===== src/rtl/ram_scan_ctrl.sv =====
// RAM scan controller: inferred DEPTH x DATA_W RAM walked by an auto (prescaled)
// or manual (push-button) address sequencer, with a zero-fill clear sweep.
module ram_scan_ctrl #(
    parameter int DATA_W   = 8,
    parameter int ADDR_W   = 5,
    parameter int TICK_DIV = 50000000
) (
    input  logic              CLOCK_50,
    input  logic              KEY,
    input  logic [1:0]        mode,
    input  logic              step,
    input  logic              hold,
    input  logic              wr_en,
    input  logic [DATA_W-1:0] wdata,
    output logic [ADDR_W-1:0] addr,
    output logic [DATA_W-1:0] rdata,
    output logic              tick,
    output logic              busy,
    output logic              done
);
    localparam int DEPTH = 2 ** ADDR_W;
    localparam int CNT_W = $clog2(TICK_DIV);
    localparam logic [CNT_W-1:0]  CNT_MAX   = CNT_W'(TICK_DIV - 1);
    localparam logic [ADDR_W-1:0] ADDR_LAST = ADDR_W'(DEPTH - 1);

    localparam logic [1:0] MODE_UP   = 2'b00;
    localparam logic [1:0] MODE_DOWN = 2'b01;
    localparam logic [1:0] MODE_MAN  = 2'b10;
    localparam logic [1:0] MODE_CLR  = 2'b11;

    typedef enum logic [1:0] {
        ST_RUN   = 2'd0,
        ST_CLEAR = 2'd1,
        ST_DONE  = 2'd2,
        ST_WAIT  = 2'd3
    } state_t;

    state_t              state_q, state_d;
    logic [ADDR_W-1:0]   addr_q, addr_d;
    logic [DATA_W-1:0]   rdata_q, rdata_d;
    logic                tick_q, tick_d;
    logic [CNT_W-1:0]    cnt_q, cnt_d;
    logic [2:0]          sync_q, sync_d;

    logic                step_evt;
    logic                ram_we;
    logic [DATA_W-1:0]   ram_wdata;

    logic [DATA_W-1:0]   mem [DEPTH];

    // State register plus all resettable datapath flops.
    always_ff @(posedge CLOCK_50 or negedge KEY) begin
        if (!KEY) begin
            state_q <= ST_RUN;
            addr_q  <= '0;
            rdata_q <= '0;
            tick_q  <= 1'b0;
            cnt_q   <= '0;
            sync_q  <= '0;
        end else begin
            state_q <= state_d;
            addr_q  <= addr_d;
            rdata_q <= rdata_d;
            tick_q  <= tick_d;
            cnt_q   <= cnt_d;
            sync_q  <= sync_d;
        end
    end

    // RAM contents survive reset so a partially cleared array stays as is.
    always_ff @(posedge CLOCK_50) begin
        if (ram_we) begin
            mem[addr_q] <= ram_wdata;
        end
    end

    // Next-state logic.
    always_comb begin
        state_d = state_q;
        case (state_q)
            ST_RUN:   if (mode == MODE_CLR) state_d = ST_CLEAR;
            ST_CLEAR: if (addr_q == ADDR_LAST) state_d = ST_DONE;
            ST_DONE:  state_d = ST_WAIT;
            ST_WAIT:  if (mode != MODE_CLR) state_d = ST_RUN;
            default:  state_d = ST_RUN;
        endcase
    end

    // Datapath: prescaler, step detection, address sequencing, RAM port.
    always_comb begin
        cnt_d     = '0;
        sync_d    = {sync_q[1:0], step};
        step_evt  = 1'b0;
        addr_d    = addr_q;
        ram_we    = 1'b0;
        ram_wdata = wdata;

        case (state_q)
            ST_RUN: begin
                case (mode)
                    MODE_UP, MODE_DOWN: begin
                        if (hold) begin
                            cnt_d = cnt_q;
                        end else if (cnt_q == CNT_MAX) begin
                            step_evt = 1'b1;
                        end else begin
                            cnt_d = cnt_q + CNT_W'(1);
                        end
                    end
                    MODE_MAN: step_evt = sync_q[1] & ~sync_q[2] & ~hold;
                    default:  addr_d = '0;
                endcase
                if (step_evt) begin
                    ram_we = wr_en;
                    addr_d = (mode == MODE_DOWN) ? addr_q - ADDR_W'(1)
                                                 : addr_q + ADDR_W'(1);
                end
            end
            ST_CLEAR: begin
                ram_we    = 1'b1;
                ram_wdata = '0;
                addr_d    = addr_q + ADDR_W'(1);
            end
            default: addr_d = '0;
        endcase

        tick_d  = step_evt;
        // Write-first: a same-cycle write to the read address is forwarded.
        rdata_d = ram_we ? ram_wdata : mem[addr_q];
    end

    // Outputs.
    always_comb begin
        busy  = (state_q == ST_CLEAR);
        done  = (state_q == ST_DONE);
        addr  = addr_q;
        rdata = rdata_q;
        tick  = tick_q;
    end

endmodule


===== config.mk =====
export PLATFORM = ihp-sg13g2
export DESIGN_NAME = ram_scan_ctrl
export DESIGN_NICKNAME = d
export VERILOG_FILES = /design/src/rtl/ram_scan_ctrl.sv
export SDC_FILE = /design/constraint.sdc
export NUM_CORES = 1
export LEC_CHECK = 0
export ABC_AREA = 1
export BUFFER_PORTS_ARGS = -buffer_cell sg13g2_buf_2
export CAP_MARGIN = 20
export CORE_ASPECT_RATIO = 2
export CORE_UTILIZATION = 62
export DETAILED_ROUTE_END_ITERATION = 10
export GPL_TIMING_DRIVEN = 0
export PLACE_DENSITY = 0.86
export SKIP_CTS_REPAIR_TIMING = 1
export SYNTH_ARGS = -nofsm -noshare
export SYNTH_HDL_FRONTEND = slang
export SYNTH_SLANG_ARGS = --single-unit

===== constraint.sdc =====
create_clock -name CLOCK_50 -period 2.1 [get_ports CLOCK_50]
set_clock_uncertainty 0.15 [all_clocks]
set_input_delay 0.63 -clock CLOCK_50 [delete_from_list [all_inputs] [get_ports CLOCK_50]]
set_output_delay 0.63 -clock CLOCK_50 [all_outputs]
set_load 0.02 [all_outputs]

==> flow_summary.ini, run 1 <==
[global_routing]
grt_pass1_vias = 14800
gr-usage-all-layers_pct = 17.8
overflow = 0
grt_pass1_wl_um = 118000
grt_start_max_net_pins = 9
antenna_violations_before_repair = 0

[layout]
area_growth_pct = 23.0
stdcell_count = 2267
drive_gt1_share_pct = 14.2
antenna_cells = 0
layout_commonest_cell = nand2_1
layout_common_cells = nand2_1, dfrbpq_1, nand4_1, tiehi, buf_1
nets = 2281
layout.core_utilization_pct = 77.3

[floorplanning]
die-height_um = 333
core.rowCount = 78
initial_core_util_pct = 62.9
die_width_um = 184
die_area_mm2 = 0.0612
io_pins = 31
taps = 0
placeableCoreArea_mm2 = 0.0437

[route]
route.vias.total = 16500
first_pass_iters = 8
routed_length_on_metal2_um = 33700
ant_nets = 0
drcViolationCount = 0
drt_first_iter_violations = 2322
postRouteWirelength_um = 84400
wire_per_inst_um = 37.2
metal4_wirelength_um = 23300
via_per_inst = 7.29
routed-wl-metal3_um = 26700

[synth]
syn_area_per_cell_um2 = 15.6
syn_area_mm2 = 0.0275
yosys.cell_types.count = 29
yosysWarningCount = 1
count_of_mapped_cells_out_of_synthesis = 1767
yosys_register_bits = 301
synth.yosys.seq_area_share_pct = 53.6

[sta]
setup_viol = 2
max_freq_mhz = 471
post-route-period-util_pct = 101
layout_setup_ws_ns = -0.0240
hold_viol_final = 0
fanout_violations = 0
timing.final.crit_period_ns = 2.12
tightest_slew_ns = 0.406
report.final.slew_viol_count = 0
worst_slew_margin_rel_pct = 83.8

[clock_tree]
cts_buffer_depth = 3
cts.reportedPaths.clkPinSlew_ns = 0.02
clock-sinks = 301
clockRootBuffer = buf_16
clock_buffers_created_by_tritoncts = 47
insertion_delay_ns = 0.27
cts_tree = built
ctsHtreeMaxLevel = 3

[status]
outcome = finished, violations left
failed_checks = setup timing

[power_and_ir_drop]
leakagePower_nw = 853
p_total_mw = 18.5
vdd.ir_drop.worst_v = 0.0161
power_density_mw_per_mm2 = 546

[placed_design]
routabilityCongestion = 0.559
io_buffers = 29
dp_hpwl_um = 65000
number_of_placed_instances_with_taps_included = 2211

[setup_path]
timing.critical_path.required_ns = 2.10
critPathCaptureType = flip-flop
critPathMaxFanout = 8
path_class = reg -> reg
worst_ep_arrival_time_ns = 2.12
crit_path_start_kind = flip-flop
reg2reg_depth = 11

[min_path]
min_delay_path_depth = 0
min-delay-path-class = reg -> reg

[job]
timing.max_cap.violations = 0
## final cells by class
type	count	area (µm²)
timing repair buffer	196	1900
clock buffer	50	2250
multi-input combinational	1219	11100
sequential	301	14700
inverter	51	294
fill	1732	9910
tie	256	1860
buffer	194	1720
## power breakdown
part           internal (mW)  switching [mW]
sequential              8.50           0.189
clock                   3.43            1.72
combinational           1.37            3.26
total                   13.3            5.17
## synth_stat cells
library cell	instances	area (µm²)
nor2b_1	12	109
inv_2	2	14.5
or2_1	1	9.07
nand2b_1	12	109
mux2_1	1	18.1
a221oi_1	1	14.5
nor3_1	30	272
buf_1	120	871
buf_2	68	617
nand3b_1	2	25.4
nor2_2	4	43.5
o21ai_1	9	81.6
tiehi	1	7.26
a22oi_1	129	1400
and4_1	1	14.5
a21oi_1	87	789
and2_1	1	9.07
dfrbpq_1	301	14700
and3_1	1	12.7
xnor2_1	8	116
nand4_1	258	2810
buf_8	7	165
nand2_2	2	21.8
inv_1	49	267
nor2b_2	1	12.7
nor4_1	16	174
nor2_1	39	283
nand2_1	553	4010
nand3_1	51	463
## cells by family (layout without fill, tap and decap cells)
logic type      after synthesis  count (layout)  share of synthesized area [%]
mux                           1               1                         0.0660
flops                       301             301                           53.6
compound gates              226             226                           8.31
simple gates                984             984                           30.5
buf+inv                     246             491                           7.04
xor+xnor                      8               8                          0.422
other cells                   1             256                         0.0264
## state kept, by name, indices dropped and copies added, names as in the netlist
register  count
cnt_q        26
sync_q        3
addr          5
state_q       2
mem         256
rdata         8
tick          1
## worst max-delay path, cell delays in order, from the launching register on
cell and delay, ns:
dfrbpq_1 0.19, buf_2 0.12, nor2_1 0.07, buf_2 0.13, buf_2 0.17, buf_2 0.17, buf_2 0.19, a22oi_1 0.14
a21oi_1 0.16, nor4_1 0.25, a21oi_1 0.15, nand2b_1 0.10
## layer usage
layer   vias to the layer above  track usage [%]  share of wire, %
Metal2                     7430             44.5                40
Metal5                        -           0.0232              0.66
Metal4                       95             10.7                28
Metal1                     7169                -                 -
Metal3                     1823             19.7                32
## stage by stage
stage               cell area (µm²)  setup WS, ns  setup TNS (ns)  hold WS (ns)
finish                        33800       -0.0240         -0.0403        0.0456
global route                  33800       -0.0578          -0.438        0.0476
CTS                           33000        -0.628          -75.83        0.0484
detailed placement            30800        -0.710         -135.10        0.0409
global placement              29600        -0.208          -33.42        0.0365
floorplan                     29300         0.305               0        0.0336
## worst paths after layout
kind                            slack, ns   endpoint  startpoint
worst max-delay path                -0.02   rdata[2]     addr[1]
worst min-delay path                 0.05  sync_q[1]   sync_q[0]
worst max register to register      -0.02   rdata[2]     addr[1]
worst min register to register       0.05  sync_q[1]   sync_q[0]
max in group asynchronous            0.38    addr[4]         KEY
min in group asynchronous            0.57   rdata[7]         KEY
No activity file was read; power rests on OpenSTA's default activity.
==> run 2, diff against run 1 <==
Settings changed: ABC_AREA 1 to default, CORE_UTILIZATION 62 to 61.
==> run 2 against run 1 <==
The flow now finishes without violations. Area after synthesis is 4.2% lower. Total power is 14% higher. Hold slack worse by 0.00094 ns. Die area down 2.2%. Non-clock buffer count is 165 lower. Clock-buffer cell count unchanged. Worst setup slack better by 0.092 ns. Utilization decreased by 3.5 points. Critical path type unchanged. Largest cell class unchanged.
==> flow_summary.ini, run 2 <==
[min_path]
min-delay-path-class = reg -> reg

[placed_design]
routabilityCongestion = 0.517
detailedPlace.worstSlack_ns = -0.619
dp_hpwl_um = 42400
io_buffers = 28
placed_instance_area_mm2 = 0.0290

[clock_tree]
ctsHtreeMaxLevel = 3
clock_buffers_created_by_tritoncts = 47
cts_tree = built
cts.reportedPaths.clkPinSlew_ns = 0.02
insertion_delay_ns = 0.27
clockRootBuffer = buf_16
cts_buffer_depth = 3
clock-sinks = 301

[sta]
report.final.slew_viol_count = 0
hold_viol_final = 0
timing.final.crit_period_ns = 2.03
layout_setup_ws_ns = 0.0682
fanout_violations = 0
setup_viol = 0
max_freq_mhz = 492
tightest_slew_ns = 0.394
worst_slew_margin_rel_pct = 84.3
post-route-period-util_pct = 96.8

[global_routing]
grt_start_max_net_pins = 9
antenna_violations_before_repair = 0
gr-usage-all-layers_pct = 12.5
overflow = 0
grt_pass1_wl_um = 81800
grt_pass1_vias = 10100

[synth]
syn_area_mm2 = 0.0263
synth.most_common_cell = dfrbpq_1
yosys-top-cells-area = dfrbpq_1, mux2_1, mux4_1
synth.top_cells.by_count = dfrbpq_1, mux2_1, buf_1
yosys.cell_types.count = 35
count_of_mapped_cells_out_of_synthesis = 1071
synth.yosys.seq_area_share_pct = 56.0
yosys_most_used_dff = dfrbpq_1
yosysWarningCount = 1
syn_area_per_cell_um2 = 24.6
share_of_yosys_cell_area_claimed_by_the_top_area_cell_type_pct = 56.0
synth.largest_area_cell = dfrbpq_1
yosys_register_bits = 301

[job]
timing.max_cap.violations = 0

[layout]
multi_input_area_mm2 = 0.0102
drive_gt1_share_pct = 10.8
ff_latch_area_mm2 = 0.0147
antenna_cells = 0
layout_commonest_cell = dfrbpq_1
layout_common_cells = dfrbpq_1, mux2_1, tiehi, buf_1, mux4_1
nets = 1494
area_growth_pct = 19.4
fillerInstances = 1580
max_flop_register = mem
stdcell_area_mm2 = 0.0315
largest_reg_flops = 256

[route]
postRouteWirelength_um = 56200
ant_nets = 0
via_per_inst = 6.91
wire_per_inst_um = 38.0
first_pass_iters = 4
drcViolationCount = 0
route.vias.total = 10200
drt_first_iter_violations = 805

[setup_path]
critPathCaptureType = flip-flop
crit_path_start_kind = flip-flop
critPathMaxFanout = 8
reg2reg_setup_slack_ns = 0.07
timing.critical_path.required_ns = 2.09
worst_ep_arrival_time_ns = 2.02
path_class = reg -> reg

[power_and_ir_drop]
switchingPower_mw = 4.87
vdd.ir_drop.worst_v = 0.00824
power_switching_share_pct = 23.1
pwr-share-seq_pct = 48.1
clkPwrFrac_pct = 24.4
internal-power_mw = 16.2
power_frac_comb_pct = 27.5
leakagePower_nw = 954
power_density_mw_per_mm2 = 669

[floorplanning]
taps = 0
placeableCoreArea_mm2 = 0.0426
initial_core_util_pct = 61.8
die-height_um = 329
core.rowCount = 77
die_area_mm2 = 0.0598
io_pins = 31
die_width_um = 182

[status]
outcome = completed
run 2: changes by cell type in the layout (fill, tap and decap cells not counted), moves of 13 or more:
cell	delta
nand2_1	-523
mux2_1	+258
nand4_1	-242
buf_2	-121
a22oi_1	-96
mux4_1	+64
a21oi_1	-51
buf_1	-47
inv_1	-29
a21oi_2	-18
and2_1	+18
nand3_1	-13
run 2: power by group through the flow:
| stage | clock (mW) | sequential (mW) | combinational (mW) |
|---|---|---|---|
| after global placement | 0 | 10.1 | 5.21 |
| after global routing | 5.31 | 10.2 | 6.07 |
| after floorplan | 0 | 10.0 | 3.99 |
| after detailed placement | 0 | 10.2 | 5.59 |
| after CTS | 5.13 | 10.1 | 5.65 |
| final | 5.12 | 10.1 | 5.78 |
run 2: kinds of logic (layout without fill, tap and decap cells):
logic type / Yosys count / after routing / share of synthesized area (%)
compound gates: 83 / 83 / 3.27
xor+xnor: 13 / 13 / 0.716
buf+inv: 135 / 289 / 5.48
flops: 301 / 301 / 56.0
mux: 323 / 323 / 27.1
other cells: 1 / 256 / 0.0275
simple gates: 215 / 215 / 7.44
run 2: worst paths after layout:
path,from,end,cells past startpoint
min in group asynchronous,KEY,rdata[3],3
min,sync_q[0],sync_q[1],0
max,cnt_q[20],mem[24][4],13
max in group asynchronous,KEY,cnt_q[1],5
max reg2reg,cnt_q[20],mem[24][4],13
min reg2reg,sync_q[0],sync_q[1],0
run 2: per-stage QoR:
stage                     util (%)  cells  setup TNS (ns)  power [mW]  hold slack [ns]
final                         73.8   1480               0        21.0           0.0447
after global placement        66.8   1354          -10.63        15.3           0.0429
after global routing          73.8   1480          -0.153        21.6           0.0409
after floorplan                  -   1326               0        14.0           0.0336
after detailed placement      68.0   1424          -55.36        15.7           0.0360
after CTS                     73.2   1474          -59.78        20.9           0.0457
run 2: routing by layer:
metal   routed length [µm]  track usage (%)
Metal2               31000             36.0
Metal3               18800             14.4
Metal5                  27                0
Metal4                6280             2.68
run 2: layout make-up:
type	count	area share [%]
buffer	119	4.46
clock buffer	50	7.14
inverter	14	0.248
multi-input combinational	634	32.3
sequential	301	46.9
tie	256	5.91
timing repair buffer	106	3.03
run 2: worst max-delay path, stage by stage (launching register included):
cell and delay, ns:
dfrbpq_1 0.18, buf_8 0.08, and3_1 0.15, and4_1 0.17, and4_1 0.16, buf_8 0.09
buf_8 0.08, a21o_2 0.11, buf_8 0.09, buf_16 0.07, buf_4 0.10, nand3_1 0.16
buf_8 0.15, mux2_1 0.14
==> run 3, diff against run 2 <==
Settings changed: GPL_TIMING_DRIVEN 0 to default.
==> run 3 against run 2 <==
Utilization shrank 1.9 points. Largest cell class unchanged. Die area is the same. Sequential power is essentially flat. Combinational power shrank 13%. Sequential share of layout area grew 1.2 points. First-iteration DRC count shrank 3.9%. Hold slack gained 0.0019 ns. Flip-flop and latch count is the same. Clock-buffer cell count is the same. Clock power is essentially flat.
==> flow_summary.ini, run 3 (same netlist as run 2, synthesis figures left out) <==
[route]
routed_length_on_metal2_um = 27100
routed-wl-metal3_um = 17200
drcViolationCount = 0
postRouteWirelength_um = 49100
wire_per_inst_um = 34.2
first_pass_iters = 7
route.vias.total = 9684
ant_nets = 0
via_per_inst = 6.74
metal4_wirelength_um = 4800
drt_first_iter_violations = 774

[global_routing]
grt_pass1_wl_um = 74000
antenna_violations_before_repair = 0
gr-usage-all-layers_pct = 11.0
overflow = 0
grt_pass1_vias = 9792
grt_start_max_net_pins = 9

[floorplanning]
die-height_um = 329
core.rowCount = 77
die_width_um = 182
io_pins = 31
initial_core_util_pct = 61.8
placeableCoreArea_mm2 = 0.0426
die_area_mm2 = 0.0598
taps = 0

[min_path]
min-delay-path-class = reg -> reg

[setup_path]
timing.critical_path.required_ns = 2.09
critical-path-max-stage-delay_ns = 0.25
timing.critical_path.buf_inv = 3
worst_ep_arrival_time_ns = 2.01
critPathMaxFanout = 8
most_frequent_cell_on_the_critical_path = and4_1
critPathCaptureType = flip-flop
critical_path.slowest_cell = dfrbpq_1
path_class = reg -> reg
reg2reg_setup_slack_ns = 0.08
cp_top_family = simple AND/OR/NAND/NOR gates
crit_path_start_kind = flip-flop
cp_cell_sequence = and3_1 > and4_1 > and4_1 > a21o_2 > buf_8 > buf_1 > nand3_1 > buf_2 > mux2_1

[clock_tree]
ctsHtreeMaxLevel = 3
insertion_delay_ns = 0.27
clockRootBuffer = buf_16
clock_buffers_created_by_tritoncts = 47
cts.reportedPaths.clkPinSlew_ns = 0.02
cts_buffer_depth = 3
cts_tree = built
clock-sinks = 301

[sta]
setup_viol = 0
tightest_slew_ns = 0.461
worst_slew_margin_rel_pct = 81.6
hold_viol_final = 0
timing.final.crit_period_ns = 2.02
post-route-period-util_pct = 96.4
final.hold.worst_slack_ns = 0.0466
rsz0062_at_grt = no
max_freq_mhz = 494
fanout_violations = 0
report.final.slew_viol_count = 0

[power_and_ir_drop]
leakagePower_nw = 989
vdd.ir_drop.worst_v = 0.0104
power_density_mw_per_mm2 = 662

[status]
outcome = completed

[layout]
layout_common_cells = dfrbpq_1, mux2_1, tiehi, buf_1, buf_2
fillerInstances = 1613
area_growth_pct = 16.3
largest_reg_flops = 256
layout_commonest_cell = dfrbpq_1
max_flop_register = mem
drive_gt1_share_pct = 8.98
nets = 1450
stdcell_count = 1436
antenna_cells = 0

[placed_design]
number_of_placed_instances_with_taps_included = 1386
io_buffers = 30
routabilityCongestion = 0.540
dp_hpwl_um = 36000

[job]
timing.max_cap.violations = 0
-- run 3: cell types whose count changed in the layout (fill, tap and decap cells not counted), sizes merged --
cell,before,now
buf,275,231
-- run 3: path summary, 6_finish.rpt --
kind | from | cells past startpoint | endpoint
max | cnt_q[20] | 9 | mem[24][3]
min | sync_q[0] | 0 | sync_q[1]
max reg2reg | cnt_q[20] | 9 | mem[24][3]
min reg2reg | sync_q[0] | 0 | sync_q[1]
max in group asynchronous | KEY | 3 | rdata[5]
min in group asynchronous | KEY | 2 | rdata[4]
-- run 3: cell type report --
type / instances / area [µm²] / share of cell area (%)
flip-flops and latches: 301 / 14700 / 48.1
inverters: 14 / 76.2 / 0.249
tie cells: 256 / 1860 / 6.06
clock buffers: 50 / 2250 / 7.33
multi-input cells: 634 / 10100 / 33.1
repair buffers: 181 / 1580 / 5.15
-- run 3: through the flow --
| stage | power, mW | util [%] | setup TNS (ns) | setup slack (ns) | cell area [µm²] |
|---|---|---|---|---|---|
| 5_1_grt | 20.9 | 71.9 | 0 | 0.0629 | 30700 |
| 2_1_floorplan | 14.0 | - | 0 | 0.163 | 28200 |
| 4_1_cts | 20.3 | 71.9 | 0 | 0.143 | 30700 |
| 3_5_place_dp | 15.1 | 66.7 | -0.0761 | -0.0140 | 28400 |
| 3_3_place_gp | 15.0 | 66.7 | 0 | 0.00907 | 28400 |
| 6_report | 20.3 | 71.9 | 0 | 0.0762 | 30700 |
-- run 3: where the power goes --
part           switching (mW)  internal [mW]
Clock                    1.68           3.43
Combinational            2.23           2.79
Sequential              0.533           9.65
Total                    4.44           15.9
-- run 3: layer usage --
layer / share of wire [%] / GRT usage [%]
Metal5: 0.049 / 0
Metal2: 55 / 31.4
Metal3: 35 / 13.2
Metal4: 9.8 / 1.97
